Note: the PDK is modified. The flow below ran on ASAP7 with modified .lib files, in which the cells' delays, pin capacitances and power were randomly rescaled. The results are therefore not those of the original ASAP7. The other PDK files (.lef, .gds, wire RC) are unchanged.

<file path="config.mk">
export PLATFORM = asap7
export DESIGN_NAME = inst_load_ctrl
export DESIGN_NICKNAME = d
export VERILOG_FILES = /design/src/rtl/inst_load_pkg.sv /design/src/rtl/inst_load_wr_stage.sv /design/src/rtl/inst_load_ctrl.sv
export SDC_FILE = /design/constraint.sdc
export NUM_CORES = 1
export LEC_CHECK = 0
export ABC_AREA = 0
export BUFFER_PORTS_ARGS = -buffer_cell BUFx3_ASAP7_75t_R
export CORE_MARGIN = 1.5
export CORE_UTILIZATION = 28
export CORNER = TC
export CTS_BUF_LIST = BUFx4_ASAP7_75t_R
export DETAILED_ROUTE_END_ITERATION = 8
export SYNTH_ARGS = -nofsm -noshare
export SYNTH_HDL_FRONTEND = slang
export SYNTH_SLANG_ARGS = --single-unit
export TC_NLDM_LIB_FILES = /design/modified/asap7sc7p5t_AO_RVT_TT_nldm_211120.lib /design/modified/asap7sc7p5t_INVBUF_RVT_TT_nldm_220122.lib /design/modified/asap7sc7p5t_OA_RVT_TT_nldm_211120.lib /design/modified/asap7sc7p5t_SIMPLE_RVT_TT_nldm_211120.lib /design/modified/asap7sc7p5t_SEQ_RVT_TT_nldm_220123.lib
</file>
<file path="constraint.sdc">
# times in ps, capacitances in fF
create_clock -name iClk -period 210 [get_ports iClk]
set_input_delay 10.5 -clock iClk [delete_from_list [all_inputs] [get_ports iClk]]
set_output_delay 10.5 -clock iClk [all_outputs]
set_load 5 [all_outputs]
</file>
<file path="src/rtl/inst_load_pkg.sv">
// Shared types and constants for the instruction load sequencer.
// The INST_LOAD_CHECKSUM_EN build option enables the CHK state and the checksum error.
package inst_load_pkg;

  localparam int cXLEN = 32;
  localparam logic [cXLEN-1:0] cEndMarker = 32'hDEADBEAF;

  typedef enum logic [2:0] {
    IDLE,
    LOAD,
    CHK,
    SETTLE,
    RUN,
    DONE,
    ERR
  } tLoadState;

  typedef enum logic [1:0] {
    ERR_NONE  = 2'd0,
    ERR_OVF   = 2'd1,
    ERR_EMPTY = 2'd2,
    ERR_CSUM  = 2'd3
  } tLoadErr;

endpackage

</file>
<file path="src/rtl/inst_load_wr_stage.sv">
// Registered instruction-memory write stage with word counter and
// byte-address generation; one cycle from accept to write strobe.
module inst_load_wr_stage
  import inst_load_pkg::*;
#(
  parameter int cCntW = 11,
  parameter logic [cXLEN-1:0] cBaseAddr = '0
) (
  input  logic             iClk,
  input  logic             iRst,
  input  logic             iClr,
  input  logic             iWr,
  input  logic [cXLEN-1:0] iData,
  output logic             oWen,
  output logic [cXLEN-1:0] oAddr,
  output logic [cXLEN-1:0] oData,
  output logic [cCntW-1:0] oCnt
);

  logic             wen_q;
  logic [cXLEN-1:0] addr_q, addr_d;
  logic [cXLEN-1:0] data_q, data_d;
  logic [cCntW-1:0] cnt_q, cnt_d;

  always_comb begin
    addr_d = addr_q;
    data_d = data_q;
    cnt_d  = cnt_q;
    if (iWr) begin
      addr_d = cBaseAddr + (cXLEN'(cnt_q) << 2);
      data_d = iData;
      cnt_d  = cnt_q + 1'b1;
    end
    if (iClr) begin
      cnt_d = '0;
    end
  end

  always_ff @(posedge iClk or posedge iRst) begin
    if (iRst) begin
      wen_q  <= 1'b0;
      addr_q <= '0;
      data_q <= '0;
      cnt_q  <= '0;
    end else begin
      wen_q  <= iWr;
      addr_q <= addr_d;
      data_q <= data_d;
      cnt_q  <= cnt_d;
    end
  end

  assign oWen  = wen_q;
  assign oAddr = addr_q;
  assign oData = data_q;
  assign oCnt  = cnt_q;

endmodule

</file>
<file path="src/rtl/inst_load_ctrl.sv">
// Boot/load sequencer: streams words into instruction memory, then starts the core.
// Define INST_LOAD_CHECKSUM_EN to require a trailing wrap-around sum word.
module inst_load_ctrl
  import inst_load_pkg::*;
#(
  parameter int cMemDepth = 1024,
  parameter int cStartDelay = 2,
  parameter logic [cXLEN-1:0] cBaseAddr = '0,
  parameter logic [cXLEN-1:0] cMarker = cEndMarker,
  localparam int cCntW = $clog2(cMemDepth) + 1
) (
  input  logic             iClk,
  input  logic             iRst,
  input  logic             iInstVld,
  input  logic [cXLEN-1:0] iInst,
  output logic             oInstRdy,
  output logic             oMemWen,
  output logic [cXLEN-1:0] oMemAddr,
  output logic [cXLEN-1:0] oMemData,
  output logic             oStart,
  input  logic             iHalt,
  input  logic             iRestart,
  output logic             oRunning,
  output logic [cCntW-1:0] oWordCnt,
  output logic [1:0]       oErr
);

  localparam int cDlyW = $clog2(cStartDelay + 2);

  tLoadState        state_q, state_d;
  tLoadErr          err_q, err_d;
  logic [cDlyW-1:0] dly_q, dly_d;
  logic             acc, is_mark, full, wr, clr, start;

`ifdef INST_LOAD_CHECKSUM_EN
  logic [cXLEN-1:0] sum_q;
  assign oInstRdy = (state_q == IDLE) || (state_q == LOAD) ||
                    (state_q == CHK);
`else
  assign oInstRdy = (state_q == IDLE) || (state_q == LOAD);
`endif

  assign acc     = iInstVld && oInstRdy;
  assign is_mark = (iInst == cMarker);
  assign full    = (oWordCnt == cCntW'(cMemDepth));

  always_comb begin
    state_d = state_q;
    err_d   = err_q;
    dly_d   = dly_q;
    wr      = 1'b0;
    clr     = 1'b0;
    start   = 1'b0;
    unique case (state_q)
      IDLE, LOAD: begin
        if (acc) begin
          state_d = LOAD;
          if (is_mark) begin
            if (oWordCnt == '0) begin
              state_d = ERR;
              err_d   = ERR_EMPTY;
            end else begin
`ifdef INST_LOAD_CHECKSUM_EN
              state_d = CHK;
`else
              state_d = SETTLE;
`endif
            end
          end else if (full) begin
            state_d = ERR;
            err_d   = ERR_OVF;
          end else begin
            wr = 1'b1;
          end
        end
      end
`ifdef INST_LOAD_CHECKSUM_EN
      CHK: begin
        if (acc) begin
          if (iInst == sum_q) begin
            state_d = SETTLE;
          end else begin
            state_d = ERR;
            err_d   = ERR_CSUM;
          end
        end
      end
`endif
      SETTLE: begin
        if (dly_q == cDlyW'(cStartDelay)) begin
          start   = 1'b1;
          dly_d   = '0;
          state_d = RUN;
        end else begin
          dly_d = dly_q + 1'b1;
        end
      end
      RUN: begin
        if (iHalt) state_d = DONE;
      end
      DONE: begin
        if (iRestart) begin
          state_d = IDLE;
          clr     = 1'b1;
        end
      end
      ERR: begin
        if (iRestart) begin
          state_d = IDLE;
          err_d   = ERR_NONE;
          clr     = 1'b1;
        end
      end
      default: state_d = IDLE;
    endcase
  end

  always_ff @(posedge iClk or posedge iRst) begin
    if (iRst) begin
      state_q <= IDLE;
      err_q   <= ERR_NONE;
      dly_q   <= '0;
    end else begin
      state_q <= state_d;
      err_q   <= err_d;
      dly_q   <= dly_d;
    end
  end

`ifdef INST_LOAD_CHECKSUM_EN
  always_ff @(posedge iClk or posedge iRst) begin
    if (iRst) begin
      sum_q <= '0;
    end else if (clr) begin
      sum_q <= '0;
    end else if (wr) begin
      sum_q <= sum_q + iInst;
    end
  end
`endif

  inst_load_wr_stage #(
    .cCntW    (cCntW),
    .cBaseAddr(cBaseAddr)
  ) u_wr (
    .iClk (iClk),
    .iRst (iRst),
    .iClr (clr),
    .iWr  (wr),
    .iData(iInst),
    .oWen (oMemWen),
    .oAddr(oMemAddr),
    .oData(oMemData),
    .oCnt (oWordCnt)
  );

  assign oStart   = start;
  assign oRunning = (state_q == RUN);
  assign oErr     = err_q;

endmodule

</file>
<file path="asap7_excerpts/config.mk">
# Excerpt of asap7/config.mk
# The design's config.mk overrides what is set with ?=.
export DONT_USE_CELLS          = *x1p*_ASAP7* *xp*_ASAP7*
export DONT_USE_CELLS          += SDF* ICG*
export PLACE_DENSITY ?= 0.60
export MIN_ROUTING_LAYER       ?= M2
export MIN_CLK_ROUTING_LAYER   ?= M4
export MAX_ROUTING_LAYER       ?= M7
</file>
<file path="asap7_excerpts/tech.lef">
# Excerpt of asap7/lef/asap7_tech_1x_201209.lef
LAYER M2
  TYPE ROUTING ;
  DIRECTION HORIZONTAL ;
  WIDTH 0.018 ;
  PITCH 0.045 0.036 ;
END M2
LAYER M3
  TYPE ROUTING ;
  DIRECTION VERTICAL ;
  PITCH 0.036 ;
  WIDTH 0.018 ;
END M3
LAYER M4
  TYPE ROUTING ;
  DIRECTION HORIZONTAL ;
  PITCH 0.048 ;
  WIDTH 0.024 ;
END M4
LAYER M5
  TYPE ROUTING ;
  DIRECTION VERTICAL ;
  PITCH 0.048 ;
  WIDTH 0.024 ;
END M5
LAYER M6
  TYPE ROUTING ;
  DIRECTION HORIZONTAL ;
  PITCH 0.064 ;
  WIDTH 0.032 ;
END M6
LAYER M7
  TYPE ROUTING ;
  DIRECTION VERTICAL ;
  PITCH 0.064 ;
  WIDTH 0.032 ;
  TYPE ROUTING ;
  DIRECTION VERTICAL ;
END M7
# Excerpt of asap7/lef/asap7sc7p5t_28_R_1x_220121a.lef
SITE asap7sc7p5t
  CLASS CORE ;
  SIZE 0.054 BY 0.270 ;
END asap7sc7p5t
</file>
<file path="asap7_excerpts/setRC.tcl">
# Excerpt of asap7/setRC.tcl
# kohm/um and fF/um, for estimates until the routed wires are extracted.
set_layer_rc -layer M2 -resistance 4.62311E-02 -capacitance 1.84542E-01
set_layer_rc -layer M3 -resistance 3.63251E-02 -capacitance 1.53955E-01
set_layer_rc -layer M4 -resistance 2.03083E-02 -capacitance 1.89434E-01
set_layer_rc -layer M5 -resistance 1.93005E-02 -capacitance 1.71593E-01
set_layer_rc -layer M6 -resistance 1.18619E-02 -capacitance 1.76146E-01
set_layer_rc -layer M7 -resistance 1.25311E-02 -capacitance 1.47030E-01
set_wire_rc -signal -resistance 3.23151E-02 -capacitance 1.73323E-01
set_wire_rc -clock -resistance 5.13971E-02 -capacitance 1.44549E-01
</file>
<file path="asap7_excerpts/modified/cells.lib">
/* modified .lib (not the original values) */
/* An excerpt, not the whole library; the values are the modified ones that the flow read. It holds,
   for a selection of cell families, the type with the most total area after synthesis (run 1). Some
   cells of the worst setup path after synthesis (run 1) are included. Some of that path's arcs have
   their delay table, with only the index points near the path's slews and loads. Of an arc's
   conditions, only those that set its delay on the path are kept. Further tables are examples, with
   their first few index points only. All files have the units and conditions of the first.
   Everything else is left out. */
/* /design/modified/asap7sc7p5t_AO_RVT_TT_nldm_211120.lib (modified) */
library (asap7sc7p5t_AO_RVT_TT_nldm_211120) {
  delay_model : table_lookup;
  capacitive_load_unit (1,ff);
  leakage_power_unit : "1pW";
  time_unit : "1ps";
  voltage_unit : "1V";
  nom_voltage : 0.7;
  lu_table_template (delay_template_7x7_x1) {
    variable_1 : input_net_transition;
    variable_2 : total_output_net_capacitance;
  }
  cell (AO21x1_ASAP7_75t_R) {
    area : 0.08748;
    leakage_power () {
      value : 63.0932;
    }
    pin (Y) {
      direction : output;
      function : "(A1 * A2) + (B)";
      max_capacitance : 46.08;
      timing () {
        related_pin : "B";
        timing_sense : positive_unate;
        timing_type : combinational;
        when : "(!A1 * A2)";
        cell_fall (delay_template_7x7_x1) {
          index_1 ("10, 20, 40, 80");
          index_2 ("1.44, 2.88");
          values ( \
            "21.0923, 25.5137", \
            "23.2248, 27.6535", \
            "26.9431, 31.4437", \
            "32.2793, 36.9212" \
          );
        }
      }
    }
    pin (A1) {
      direction : input;
      capacitance : 0.539344;
    }
    pin (A2) {
      direction : input;
      capacitance : 0.552919;
    }
    pin (B) {
      direction : input;
      capacitance : 0.553615;
    }
  }
}
/* /design/modified/asap7sc7p5t_INVBUF_RVT_TT_nldm_220122.lib (modified) */
library (asap7sc7p5t_INVBUF_RVT_TT_nldm_211120) {
  lu_table_template (delay_template_7x7_x1) {
    variable_1 : input_net_transition;
    variable_2 : total_output_net_capacitance;
  }
  power_lut_template (power_template_7x7_x1) {
    variable_1 : input_transition_time;
    variable_2 : total_output_net_capacitance;
  }
  cell (BUFx2_ASAP7_75t_R) {
    area : 0.0729;
    leakage_power () {
      value : 83.2199;
    }
    pin (Y) {
      direction : output;
      function : "A";
      max_capacitance : 92.16;
      timing () {
        related_pin : "A";
        timing_sense : positive_unate;
        timing_type : combinational;
        cell_fall (delay_template_7x7_x1) {
          index_1 ("5, 10");
          index_2 ("1.44, 2.88, 5.76");
          values ( \
            "12.9283, 15.0624, 18.7463", \
            "14.108, 16.2573, 19.9417" \
          );
        }
      }
    }
    pin (A) {
      direction : input;
      capacitance : 0.427423;
    }
  }
  cell (INVx1_ASAP7_75t_R) {
    area : 0.04374;
    leakage_power () {
      value : 39.3923;
    }
    pin (Y) {
      direction : output;
      function : "!A";
      max_capacitance : 46.08;
      timing () {
        related_pin : "A";
        timing_sense : negative_unate;
        timing_type : combinational;
        cell_rise (delay_template_7x7_x1) {
          index_1 ("5, 10");
          index_2 ("0.72, 1.44, 2.88");
          values ( \
            "7.25251, 10.3333, 16.3543", \
            "9.13433, 12.1967, 18.1785" \
          );
        }
      }
      internal_power () {
        related_pin : "A";
        rise_power (power_template_7x7_x1) {
          index_1 ("5, 10");
          index_2 ("0.72, 1.44, 2.88");
          values ( \
            "0.12036, 0.123509, 0.125637", \
            "0.115075, 0.118046, 0.118955" \
          );
        }
      }
    }
    pin (A) {
      direction : input;
      capacitance : 0.619928;
    }
  }
}
/* /design/modified/asap7sc7p5t_OA_RVT_TT_nldm_211120.lib (modified) */
library (asap7sc7p5t_OA_RVT_TT_nldm_211120) {
  lu_table_template (delay_template_7x7_x1) {
    variable_1 : input_net_transition;
    variable_2 : total_output_net_capacitance;
  }
  power_lut_template (power_template_7x7_x1) {
    variable_1 : input_transition_time;
    variable_2 : total_output_net_capacitance;
  }
  cell (OA21x2_ASAP7_75t_R) {
    area : 0.10206;
    leakage_power () {
      value : 131.588;
    }
    pin (Y) {
      direction : output;
      function : "(A1 * B) + (A2 * B)";
      max_capacitance : 92.16;
      timing () {
        related_pin : "A1";
        timing_sense : positive_unate;
        timing_type : combinational;
        cell_rise (delay_template_7x7_x1) {
          index_1 ("5, 10, 20");
          index_2 ("1.44, 2.88, 5.76");
          values ( \
            "12.4106, 14.5805, 18.3467", \
            "13.3054, 15.4739, 19.2354", \
            "15.2532, 17.3887, 21.1568" \
          );
        }
      }
      internal_power () {
        related_pin : "B";
        when : "(!A1 * A2)";
        rise_power (power_template_7x7_x1) {
          index_1 ("5, 10");
          index_2 ("1.44, 2.88, 5.76");
          values ( \
            "0.152752, 0.160134, 0.167623", \
            "0.149496, 0.156655, 0.164336" \
          );
        }
      }
    }
    pin (A1) {
      direction : input;
      capacitance : 0.510309;
    }
    pin (A2) {
      direction : input;
      capacitance : 0.5381;
    }
    pin (B) {
      direction : input;
      capacitance : 0.526842;
    }
  }
}
/* /design/modified/asap7sc7p5t_SIMPLE_RVT_TT_nldm_211120.lib (modified) */
library (asap7sc7p5t_SIMPLE_RVT_TT_nldm_211120) {
  lu_table_template (delay_template_7x7_x1) {
    variable_1 : input_net_transition;
    variable_2 : total_output_net_capacitance;
  }
  cell (AND4x1_ASAP7_75t_R) {
    area : 0.10206;
    leakage_power () {
      value : 85.6789;
    }
    pin (Y) {
      direction : output;
      function : "(A * B * C * D)";
      max_capacitance : 46.08;
    }
    pin (A) {
      direction : input;
      capacitance : 0.481642;
    }
    pin (B) {
      direction : input;
      capacitance : 0.447542;
    }
    pin (C) {
      direction : input;
      capacitance : 0.444936;
    }
    pin (D) {
      direction : input;
      capacitance : 0.459901;
    }
  }
  cell (AND4x2_ASAP7_75t_R) {
    area : 0.11664;
    pin (Y) {
      direction : output;
      function : "(A * B * C * D)";
      max_capacitance : 92.16;
      timing () {
        related_pin : "D";
        timing_sense : positive_unate;
        timing_type : combinational;
        cell_rise (delay_template_7x7_x1) {
          index_1 ("5, 10");
          index_2 ("1.44, 2.88");
          values ( \
            "27.6049, 31.2451", \
            "28.3339, 31.9754" \
          );
        }
      }
    }
    pin (A) {
      direction : input;
      capacitance : 0.481223;
    }
    pin (B) {
      direction : input;
      capacitance : 0.446436;
    }
    pin (C) {
      direction : input;
      capacitance : 0.444433;
    }
    pin (D) {
      direction : input;
      capacitance : 0.458311;
    }
  }
  cell (NAND2x1_ASAP7_75t_R) {
    area : 0.08748;
    leakage_power () {
      value : 81.1996;
    }
    pin (Y) {
      direction : output;
      function : "(!A) + (!B)";
      max_capacitance : 46.08;
      timing () {
        related_pin : "B";
        timing_sense : negative_unate;
        timing_type : combinational;
        cell_fall (delay_template_7x7_x1) {
          index_1 ("10, 20, 40");
          index_2 ("1.44, 2.88");
          values ( \
            "9.86352, 13.8379", \
            "12.5844, 17.0359", \
            "16.2232, 22.2404" \
          );
        }
      }
    }
    pin (A) {
      direction : input;
      capacitance : 0.782245;
    }
    pin (B) {
      direction : input;
      capacitance : 0.782361;
    }
  }
  cell (NOR2x1_ASAP7_75t_R) {
    area : 0.08748;
    leakage_power () {
      value : 57.444;
    }
    pin (Y) {
      direction : output;
      function : "(!A * !B)";
      max_capacitance : 46.08;
      timing () {
        related_pin : "A";
        timing_sense : negative_unate;
        timing_type : combinational;
        cell_rise (delay_template_7x7_x1) {
          index_1 ("5, 10");
          index_2 ("0.72, 1.44, 2.88");
          values ( \
            "9.49606, 12.3667, 18.0219", \
            "11.0345, 13.9278, 19.6124" \
          );
        }
      }
    }
    pin (A) {
      direction : input;
      capacitance : 0.781061;
    }
    pin (B) {
      direction : input;
      capacitance : 0.7934;
    }
  }
  cell (OR2x2_ASAP7_75t_R) {
    area : 0.08748;
    leakage_power () {
      value : 75.093;
    }
    pin (Y) {
      direction : output;
      function : "(A) + (B)";
      max_capacitance : 92.16;
      timing () {
        related_pin : "A";
        timing_sense : positive_unate;
        timing_type : combinational;
        cell_rise (delay_template_7x7_x1) {
          index_1 ("5, 10");
          index_2 ("1.44, 2.88");
          values ( \
            "14.2045, 16.7946", \
            "15.5589, 18.1612" \
          );
        }
      }
    }
    pin (A) {
      direction : input;
      capacitance : 0.425642;
    }
    pin (B) {
      direction : input;
      capacitance : 0.437442;
    }
  }
  cell (TIEHIx1_ASAP7_75t_R) {
    area : 0.04374;
    leakage_power () {
      value : 0.447185;
    }
    pin (H) {
      direction : output;
      function : "1";
    }
  }
  cell (XNOR2x2_ASAP7_75t_R) {
    area : 0.16038;
    leakage_power () {
      value : 139.557;
    }
    pin (Y) {
      direction : output;
      function : "(A * B) + (!A * !B)";
      max_capacitance : 92.16;
      timing () {
        related_pin : "A";
        timing_sense : positive_unate;
        timing_type : combinational;
        when : "B";
        cell_rise (delay_template_7x7_x1) {
          index_1 ("5, 10");
          index_2 ("1.44, 2.88, 5.76");
          values ( \
            "13.8533, 16.1913, 20.2063", \
            "14.5838, 16.9214, 20.9372" \
          );
        }
      }
    }
    pin (A) {
      direction : input;
      capacitance : 0.914296;
    }
    pin (B) {
      direction : input;
      capacitance : 0.883927;
    }
  }
}
/* /design/modified/asap7sc7p5t_SEQ_RVT_TT_nldm_220123.lib (modified) */
library (asap7sc7p5t_SEQ_RVT_TT_nldm_220123) {
  lu_table_template (delay_template_7x7) {
    variable_1 : input_net_transition;
    variable_2 : total_output_net_capacitance;
  }
  power_lut_template (passive_power_template_7x1) {
    variable_1 : input_transition_time;
  }
  cell (DFFASRHQNx1_ASAP7_75t_R) {
    area : 0.37908;
    leakage_power () {
      value : 196.217;
    }
    pin (QN) {
      direction : output;
      function : "IQN";
      max_capacitance : 46.08;
      timing () {
        related_pin : "CLK";
        timing_sense : non_unate;
        timing_type : rising_edge;
        cell_rise (delay_template_7x7) {
          index_1 ("5, 10");
          index_2 ("2.88, 5.76, 11.52");
          values ( \
            "45.5011, 55.3761, 72.3709", \
            "46.7113, 56.5869, 73.5819" \
          );
        }
      }
    }
    pin (CLK) {
      direction : input;
      capacitance : 0.347174;
      internal_power () {
        when : "(!D * !RESETN * !SETN * !QN)";
        rise_power (passive_power_template_7x1) {
          index_1 ("5, 10, 20");
          values ( \
            "0.160208, 0.158465, 0.155537" \
          );
        }
      }
    }
    pin (D) {
      direction : input;
      capacitance : 0.421259;
    }
    pin (RESETN) {
      direction : input;
      capacitance : 0.554842;
    }
    pin (SETN) {
      direction : input;
      capacitance : 0.809588;
    }
    ff (IQN,IQNN) {
      clear : "!SETN";
      clocked_on : "CLK";
      next_state : "!D";
      preset : "!RESETN";
    }
  }
}
</file>
(results with the modified .lib)
### The excerpt's cells in the synthesized netlist (run 1)

Cells by type
* DFFASRHQNx1: number 62, area of all instances 23.503 sq um
* OA21x2: number 46, area of all instances 4.695 sq um
* INVx1: number 76, area of all instances 3.324 sq um
* NAND2x1: number 28, area of all instances 2.449 sq um
* OR2x2: number 27, area of all instances 2.362 sq um
* BUFx2: number 31, area of all instances 2.260 sq um
* AND4x1: number 11, area of all instances 1.123 sq um
* AO21x1: number 9, area of all instances 0.787 sq um
* NOR2x1: number 4, area of all instances 0.350 sq um
* XNOR2x2: number 1, area of all instances 0.160 sq um
* AND4x2: number 1, area of all instances 0.117 sq um
* TIEHIx1: number 1, area of all instances 0.044 sq um
* types not in the excerpt (20): number 65, area of all instances 7.130 sq um
* all cells: number 362, area of all instances 48.304 sq um

### Cell delays on the worst setup path before layout (run 1)

No wires, ideal clock.

* kind: register to register
* launch clock arrival: 0.0 ps

Arcs
* DFFASRHQNx1: timing arc CLK to QN, edge in and out rise to rise, input slew 0.0 ps, fanout 6, output load 3.82 fF, cell delay 47.5 ps
* AND4x1: timing arc C to Y, edge in and out rise to rise, input slew 33.0 ps, fanout 1, output load 0.46 fF, cell delay 25.1 ps
* AND4x2: timing arc D to Y, edge in and out rise to rise, input slew 9.8 ps, fanout 4, output load 2.51 fF, cell delay 31.0 ps
* NAND2x1: timing arc B to Y, edge in and out rise to fall, input slew 16.8 ps, fanout 3, output load 2.22 fF, cell delay 14.1 ps
* AO21x1: timing arc B to Y, edge in and out fall to fall, input slew 24.5 ps, fanout 3, output load 1.59 fF, cell delay 24.5 ps
* AO32x1: timing arc A2 to Y, edge in and out fall to fall, input slew 13.1 ps, fanout 2, output load 0.86 fF, cell delay 25.8 ps
* AO32x1: timing arc B1 to Y, edge in and out fall to fall, input slew 10.8 ps, fanout 1, output load 0.43 fF, cell delay 23.8 ps
* BUFx2: timing arc A to Y, edge in and out fall to fall, input slew 8.7 ps, fanout 1, output load 0.42 fF, cell delay 12.3 ps

* data arrival time: 204.2 ps
* data required time: 205.0 ps
* slack: 0.8 ps

(results with the modified .lib)
==> run metrics, run 1 <==
run status finished, final reports clean; ys flop type DFFASRHQNx1; synthesized flop and latch total 62; Synth Instances approximately 360; largest net degree at the start of global routing 35; P per Cell Area approximately 14000 nW/µm²; dpl hpwl ~940 µm; leading area contributor after synthesis DFFASRHQNx1; vias in the first global route ~3700; Clock Root Buffer BUFx4; Initial Utilization 0.284; area grow syn2layout 37.7%; number of clock sinks 62; adder-cell share of the synthesized area 0; Setup CP Type reg2reg; top cells by area, synth DFFASRHQNx1 (49%), OA21x2 (9.7%), INVx1 (6.9%); CTS tree done; Crit. End Element flop; worst path cell trace AND4x1, AND4x2, AO221x1, INVx2, BUFx6f, AO21x1, AOI21x1; Final ANT Viol Nets 0; Fmax achieved 4950 MHz; H-Tree Depth 3; Compound-Gate Fraction of Synth Area 0.161; ANT cells 0; gr usage total 0.0580; Port-buffer cells between 90 and 100; Pleak around 33 nW; Iter 0 DRT Violations 56; Rows 48; count of cell types in the netlist 32; WL final 1.22 mm; Die Ht between 15 and 20 µm; area share of the largest cell type after synthesis 0.487; IO Pins about 120; Via density between 5 and 6; final setup fails 0; DRT Pass-1 Iters 4; Mapped Area between 40 and 50 µm²; worst hold path type in2reg; crit share post-route 0.962; pins over their slew limit 0; Final Critical Period around 200 ps; Clk pin slew, worst setup/hold paths approximately 13 ps; CORE AREA around 170 µm²; Final GP Congestion about 0.56; Clock Path Buffers 2; # DRC 0; Fin. Hold Viols 0; slowest stage delay, CP 43 ps; WP data arrival between 200 and 250 ps; simple-gate share of the synthesized area 0.212; Max-slew headroom 0.638; post-cts sizing count 0; cell with the most instances after synthesis INVx1; insertion delay to the later sink of the worst-skew pair approximately 41 ps; Slowest-stage cell, CP DFFASRHQNx1; sequential element share of the synthesized area 0.487; CP top delay family compound AO/OA/AOI/OAI gates; share of layout cells above drive strength 1 0.449; maximum VDD drop between 3000 and 4000 µV; largest family of logic cells by synthesized area simple AND/OR/NAND/NOR gates; first-pass GRT wire length ~1.9 mm; ys async rst share 1.00; setup tns final 0 ps; most common library cells after synthesis INVx1 (76), DFFASRHQNx1 (62), OA21x2 (46), BUFx2 (31), NAND2x1 (28); MaxCap Viol Count 0; via count 3835; Yosys warnings 1; Buf+Inv Stages, Crit Path 2; fin nets ~610; Die Wd about 16 µm; xor and xnor fraction of the mapped netlist area 0.00332; die area roughly 260 µm²; Startpoint Class flop; Hold Slack 6.35 ps; TritonCTS Buffers 9; grt ovf 0; Worst EP required 238 ps; Tightest Pin Transition about 120 ps; worst-path maximum fanout 12; RSZ-0062 raised after global routing false; synthesized area per cell 0.133 µm²; DR WL/cell around 1.8 µm; skew final approximately 2.7 ps
-- cells by family after synthesis --
logic type,count (synthesis)
compound gates,71
xor+xnor,1
buf+inv,117
flops,62
other cells,2
simple gates,109
-- per-layer routing --
layer  routed length [µm]  vias up  track usage
M2                    479     2048        0.125
M4                    109       74       0.0226
M7                      0        -            0
M3                    559      244        0.111
M1                      -     1469            -
M6                      0        0            0
M5                     70        0       0.0254
-- registers in the layout, summed over array words and instances, names as in the netlist --
name	flops
u_wr.oCnt	11
u_wr.oWen	1
u_wr.oData	32
u_wr.oAddr	11
oErr	2
dly_q	2
state_q	3
-- final timing paths --
path	slack, ps	cells past startpoint	end	start
max in group asynchronous	138	4	u_wr.oData[8]$_DFFE_PP0P_	iRst
min reg2reg	49	2	u_wr.oData[15]$_DFFE_PP0P_	u_wr.oData[15]$_DFFE_PP0P_
max	8	7	u_wr.oCnt[6]$_DFFE_PP0P_	u_wr.oCnt[3]$_DFFE_PP0P_
min in group asynchronous	7	3	u_wr.oData[25]$_DFFE_PP0P_	iRst
min	6	4	u_wr.oData[28]$_DFFE_PP0P_	iInst[28]
max reg2reg	8	7	u_wr.oCnt[6]$_DFFE_PP0P_	u_wr.oCnt[3]$_DFFE_PP0P_
-- metrics by stage --
| step | std cells | area [µm²] | utilization | setup slack [ps] | power [mW] |
|---|---|---|---|---|---|
| floorplan | 443 | 51.8 | - | 0.810 | 0.560 |
| global placement | 621 | 62.5 | 0.367 | 3.93 | 0.702 |
| detailed placement | 621 | 62.5 | 0.367 | 2.72 | 0.704 |
| CTS | 673 | 66.5 | 0.391 | 6.30 | 0.917 |
| global route | 673 | 66.5 | 0.391 | 1.32 | 0.950 |
| finish | 673 | 66.5 | 0.391 | 8.03 | 0.905 |
-- power by group --
part           total [mW]  internal (mW)  switching (mW)
logic               0.461          0.190           0.270
clock network       0.197         0.0912           0.106
registers           0.248          0.225          0.0225
total               0.905          0.507           0.398
-- what timing repair did --
item,CTS,global route
endpoints found under the hold margin,64,0
setup buffers,0,0
hold buffers,36,0
setup endpoints to repair,0,1
-- tightest hold or removal path: stages --
cell and delay [ps]:
BUFx2 10, BUFx3 11, OR2x2 16, OA21x2 9
-- layout by cell type, fill, tap and decap left out, drive strengths merged, types with 2 or more instances in the layout --
| cell type | count |
|---|---|
| TIEHI | 62 |
| AOI21 | 3 |
| OR4 | 6 |
| OA21 | 46 |
| DFFASRHQN | 62 |
| NOR2 | 4 |
| OR5 | 4 |
| AO32 | 4 |
| AND2 | 4 |
| AND3 | 13 |
| AO21 | 9 |
| OR2 | 27 |
| NAND3 | 2 |
| INV | 82 |
| OAI21 | 3 |
| OR3 | 8 |
| TIELO | 21 |
| BUF | 169 |
| AOI211 | 2 |
| NAND2 | 28 |
| AND4 | 12 |
-- cell type report --
| type | count | area (µm²) |
|---|---|---|
| inverter | 77 | 3.40 |
| fill | 856 | 104 |
| tap | 96 | 2.80 |
| clock inverter | 5 | 0.292 |
| tie | 83 | 3.63 |
| clock buffer | 11 | 1.12 |
| sequential | 62 | 23.5 |
| timing repair buffer | 158 | 13.6 |
| multi-input combinational | 181 | 18.2 |
Note: power is estimated with default switching activity, not from simulation.
==> inputs of run 2 (changes only) <==
SETUP_SLACK_MARGIN = 30.0   (was not set)
(results with the modified .lib)
==> run metrics, run 2 (synthesized netlist as in run 1, its figures left out) <==
run status finished, final reports clean; Final GP Congestion 0.521 (-6.3%); die area 260 µm² (unchanged); Slowest-stage cell, CP DFFASRHQNx1; Fmax achieved 5040 MHz (+1.7%); fin nets 620 (+1.8%); Via density 5.67 (-0.43%); ANT cells 0 (unchanged); Buf+Inv Stages, Crit Path 2 (unchanged); DRT Pass-1 Iters 4 (unchanged); first-pass GRT wire length 1.92 mm (about the same); CP top delay family compound AO/OA/AOI/OAI gates; DR WL/cell 1.80 µm (-0.53%); Clk pin slew, worst setup/hold paths 12 ps (about the same); worst-path maximum fanout 8 (-4); Pleak 35.4 nW (+6.4%); Clock Path Buffers 2 (unchanged); Fin. Hold Viols 0 (unchanged); gr usage total 0.0575 (-0.000488); Critical Path Stages 7 (unchanged); # DRC 0 (unchanged); largest net degree at the start of global routing 63 (+80%); H-Tree Depth 3 (unchanged); CTS tree done; Rows 48 (unchanged); R2R Setup Slk 11 ps (+3 ps); Iter 0 DRT Violations 96 (+71%); setup tns final 0 ps (unchanged); Die Wd 16.1 µm (unchanged); WP data arrival 225 ps (-5 ps); RSZ-0062 raised after global routing true; Initial Utilization 0.284 (unchanged); CORE AREA 170 µm² (unchanged); slowest stage delay, CP 41 ps (-2 ps); grt ovf 0 (unchanged); r2r startpoint u_wr.oCnt[4]$_DFFE_PP0P_; crit share post-route 0.946 (-0.0160); skew final 2.39 ps (-0.298 ps); Tightest Pin Transition 116 ps (+0.0762 ps); insertion delay to the later sink of the worst-skew pair 40 ps (about the same); Final ANT Viol Nets 0 (unchanged); commonest non-fill, non-tap cell in the layout BUFx3; Clock Root Buffer BUFx4; IO Pins 118 (unchanged); via count 3864 (+0.76%); Die Ht 16.1 µm (unchanged); WL final 1.23 mm (+0.66%); dpl hpwl 935 µm (-0.35%); P per Cell Area 13100 nW/µm² (-4.0%); vias in the first global route 3855 (+5.4%); Startpoint Class flop; final worst slack 11.4 ps (+3.37 ps); max reg flops 32 (unchanged); TritonCTS Buffers 9 (unchanged); Placement Setup Slack 0.795 ps (-1.93 ps); worst hold path type in2async; Setup CP Type reg2reg; Power, Total 0.897 mW (-0.95%); final setup fails 0 (unchanged); number of clock sinks 62 (unchanged); share of layout cells above drive strength 1 0.477 (+0.0280); Max-slew headroom 0.638 (about the same); Final Critical Period 199 ps (-3.37 ps); Port-buffer cells 96 (unchanged); Crit. End Element flop; worst path cell trace AND4x1, AND4x2, AO221x1, INVx2, BUFx6f, AO21x1, AOI21x1; maximum VDD drop 3330 µV (about the same); MaxCap Viol Count 0 (unchanged); most frequent cells in the layout BUFx3 (124), INVx1 (76), DFFASRHQNx1 (62), TIEHIx1 (62), OA21x2 (46); Worst EP required 237 ps (-2 ps); R2R depth 7 (unchanged); reg2reg end u_wr.oCnt[6]$_DFFE_PP0P_; area grow syn2layout 42.0%; pins over their slew limit 0 (unchanged)
## run 2: cell count changes in the layout (fill, tap and decap cells not counted), sizes merged
cell / delta
BUF: +9
INV: -1
## run 2: worst reg2reg max path, delay by kind of cell, from the launching register on
| family | cells | stage delay (ps) |
|---|---|---|
| buffers and inverters | 2 | 35 |
| AO/OA/AOI/OAI | 3 | 58 |
| flip-flops | 1 | 41 |
| AND/OR/NAND/NOR | 2 | 53 |
## run 2: power by group
group          total, mW  switching [mW]  internal (mW)
combinational      0.480           0.276          0.204
clock              0.170          0.0962         0.0740
sequential         0.246          0.0209          0.225
total              0.897           0.393          0.504
## run 2: routing by layer
| metal | part of all wire | global-route usage | vias to the layer above | wire (µm) |
|---|---|---|---|---|
| M4 | 0.082 | 0.0258 | 75 | 100 |
| M5 | 0.052 | 0.0237 | 0 | 64 |
| M2 | 0.37 | 0.116 | 2087 | 455 |
| M3 | 0.49 | 0.115 | 214 | 605 |
| M1 | - | - | 1488 | - |
| M6 | 0 | 0 | 0 | 0 |
| M7 | 0 | 0 | - | 0 |
## run 2: worst max-delay path by stage
stage	start	endpoint	slack, ps
2_1_floorplan	u_wr.oCnt[2]$_DFFE_PP0P_	u_wr.oAddr[10]$_DFFE_PP0P_	4
3_3_place_gp	iInst[3]	u_wr.oData[24]$_DFFE_PP0P_	3
3_5_place_dp	iInst[3]	u_wr.oData[30]$_DFFE_PP0P_	0.8
4_1_cts	u_wr.oCnt[7]$_DFFE_PP0P_	oErr[0]$_DFFE_PP0P_	11
5_1_grt	u_wr.oCnt[4]$_DFFE_PP0P_	u_wr.oCnt[6]$_DFFE_PP0P_	6
6_report	u_wr.oCnt[4]$_DFFE_PP0P_	u_wr.oCnt[6]$_DFFE_PP0P_	11
## run 2: final cells by class
class,count,area (µm²)
clock inverter,4,0.190
clock buffer,9,0.919
fill,875,101
multi-input combinational,181,19.0
tie,83,3.63
inverter,77,3.43
sequential,62,23.5
tap,96,2.80
timing repair buffer,169,15.2
## run 2: metrics by stage
stage / area [µm²] / std cells / hold slack (ps) / utilization
floorplan: 52.5 / 443 / 25.1 / -
global placement: 62.7 / 621 / 33.9 / 0.368
detailed placement: 62.7 / 621 / 34.1 / 0.368
CTS: 68.2 / 676 / 2.67 / 0.401
global route: 68.6 / 681 / 1.52 / 0.403
finish: 68.6 / 681 / 3.59 / 0.403
## run 2: repair_timing
item,CTS,global route
setup buffers,7,5
gates cloned,1,0
setup endpoints to repair,53,55
resized for setup,26,0
hold buffers,34,0
pin swaps,6,7
endpoints found under the hold margin,34,0
==> inputs of run 3 (changes only) <==
CELL_PAD_IN_SITES_DETAIL_PLACEMENT = 0   (was not set)
CELL_PAD_IN_SITES_GLOBAL_PLACEMENT = 1   (was not set)
PLACE_DENSITY_LB_ADDON = 0.1   (was not set)
(results with the modified .lib)
==> run metrics, run 3 (synthesized netlist as in run 1, its figures left out) <==
most frequent cells in the layout BUFx3 (125), INVx1 (73), DFFASRHQNx1 (62), TIEHIx1 (62), OA21x2 (46); Worst EP required 244 ps (+7 ps); RSZ-0062 raised after global routing true; R2R depth 7 (unchanged); final setup fails 0 (unchanged); ANT cells 0 (unchanged); CORE AREA 170 µm² (unchanged); Startpoint Class flop; dpl hpwl 966 µm (+3.3%); H-Tree Depth 3 (unchanged); r2r startpoint u_wr.oCnt[4]$_DFFE_PP0P_; run status finished, final reports clean; Pleak 35.9 nW (+1.4%); # DRC 0 (unchanged); M4 routed WL 89 µm (-11%); setup tns final 0 ps (unchanged); Hold Slack 1.12 ps (-2.47 ps); CTS tree done; DR WL/cell 1.88 µm (+4.7%); IO Pins 118 (unchanged); Rows 48 (unchanged); fin nets 624 (+0.65%); fin util 0.405 (+0.00163); Initial Utilization 0.284 (unchanged); number of clock sinks 62 (unchanged); Clock Path Buffers 2 (unchanged); Fmax achieved 5080 MHz (+0.87%); area grow syn2layout 42.6%; worst hold path type in2async; Worst Setup SP u_wr.oCnt[4]$_DFFE_PP0P_; Tightest Pin Transition 77.9 ps (-37.9 ps); vias in the first global route 3745 (-2.9%); gr usage total 0.0591 (+0.00162); Crit. End Element flop; Final Critical Period 197 ps (-1.70 ps); final worst slack 13.1 ps (+1.70 ps); reg2reg end oErr[0]$_DFFE_PP0P_; Fin. Hold Viols 0 (unchanged); Port-buffer cells 96 (unchanged); Placement Setup Slack -2.34 ps (-3.13 ps); via count 3900 (+0.93%); P per Cell Area 13100 nW/µm² (about the same); DRT Pass-1 Iters 4 (unchanged); MaxCap Viol Count 0 (unchanged); TritonCTS Buffers 9 (unchanged); largest net degree at the start of global routing 31 (-51%); insertion delay to the later sink of the worst-skew pair 39 ps (about the same); worst-path maximum fanout 3 (-5); Die Ht 16.1 µm (unchanged); Final ANT Viol Nets 0 (unchanged); Worst setup endpoint oErr[0]$_DFFE_PP0P_; WP data arrival 231 ps (+6 ps); WL final 1.29 mm (+5.0%); share of layout cells above drive strength 1 0.479 (+0.00178); Max-slew headroom 0.756 (+0.118); Die Wd 16.1 µm (unchanged); Final GP Congestion 0.547 (+4.9%); grt ovf 0 (unchanged); Routed M3 length 579 µm (-4.3%); skew final 2.14 ps (-0.242 ps); Fill cells 926 (+5.8%); max reg flops 32 (unchanged); DRT M2 WL 542 µm (+19%); commonest non-fill, non-tap cell in the layout BUFx3; maximum VDD drop 3310 µV (-0.80%); crit share post-route 0.938 (-0.00811); Iter 0 DRT Violations 55 (-43%); Setup CP Type reg2reg; Via density 5.71 (+0.64%); first-pass GRT wire length 1.94 mm (+1.2%); R2R Setup Slk 13 ps (+2 ps); pins over their slew limit 0 (unchanged); Clk pin slew, worst setup/hold paths 12 ps (about the same); Clock Root Buffer BUFx4; die area 260 µm² (unchanged)
[run 3: changes by cell type in the layout (fill, tap and decap cells not counted), moves of 2 or more]
cell,delta
BUFx2,+2
BUFx4,+2
INVx1,-3
INVx2,-3
NAND2x1,+4
NAND2x2,-4
[run 3: repair_timing]
| action | in CTS | in global routing |
|---|---|---|
| cloned | 0 | 2 |
| endpoints found under the setup margin | 54 | 60 |
| setup buffers | 7 | 7 |
| hold endpoints to repair | 51 | 3 |
| hold buffers | 34 | 1 |
| resized for setup | 10 | 14 |
| pin swaps | 9 | 6 |
[run 3: report_power, final]
part	switching [mW]	internal (mW)
registers	0.0223	0.225
logic	0.277	0.201
clock network	0.0892	0.0854
[run 3: metrics by stage]
| stage | instance area [µm²] | cells | total power, mW |
|---|---|---|---|
| 2_1_floorplan | 52.5 | 443 | 0.562 |
| 3_3_place_gp | 62.8 | 621 | 0.708 |
| 3_5_place_dp | 62.8 | 621 | 0.708 |
| 4_1_cts | 67.5 | 673 | 0.905 |
| 5_1_grt | 68.9 | 683 | 0.946 |
| 6_report | 68.9 | 683 | 0.900 |
[run 3: layer usage]
metal,part of all wire,GRT usage
M2,0.42,0.133
M3,0.45,0.109
M4,0.069,0.0194
M5,0.060,0.0292
M6,0,0
M7,0,0
[run 3: cell type report]
| type | count | area (µm²) | share of cell area |
|---|---|---|---|
| flip-flops and latches | 62 | 23.5 | 0.341 |
| multi-input cells | 181 | 18.8 | 0.273 |
| well taps | 96 | 2.80 | 0.0406 |
| repair buffers | 173 | 15.5 | 0.226 |
| inverters | 77 | 3.47 | 0.0504 |
| clock buffers | 11 | 1.12 | 0.0163 |
| tie cells | 83 | 3.63 | 0.0527 |
[run 3: worst min-delay path by stage]
stage                         from                        end  slack, ps  cells past startpoint
final                         iRst  u_wr.oData[9]$_DFFE_PP0P_          1                      3
after global routing          iRst  u_wr.oData[9]$_DFFE_PP0P_          2                      3
after CTS                     iRst  u_wr.oData[9]$_DFFE_PP0P_        0.3                      3
after detailed placement      iRst  u_wr.oData[9]$_DFFE_PP0P_         33                      2
after global placement        iRst  u_wr.oData[9]$_DFFE_PP0P_         33                      2
after floorplan           iInst[4]  u_wr.oData[4]$_DFFE_PP0P_         25                      3
[run 3: worst max-delay path: stages (launching register included)]
cell	delay [ps]
DFFASRHQNx1	41
AND4x1	25
AND4x2	28
BUFx6f	13
NAND2x2	7
AO21x1	24
AO32x1	28
AO32x1	26
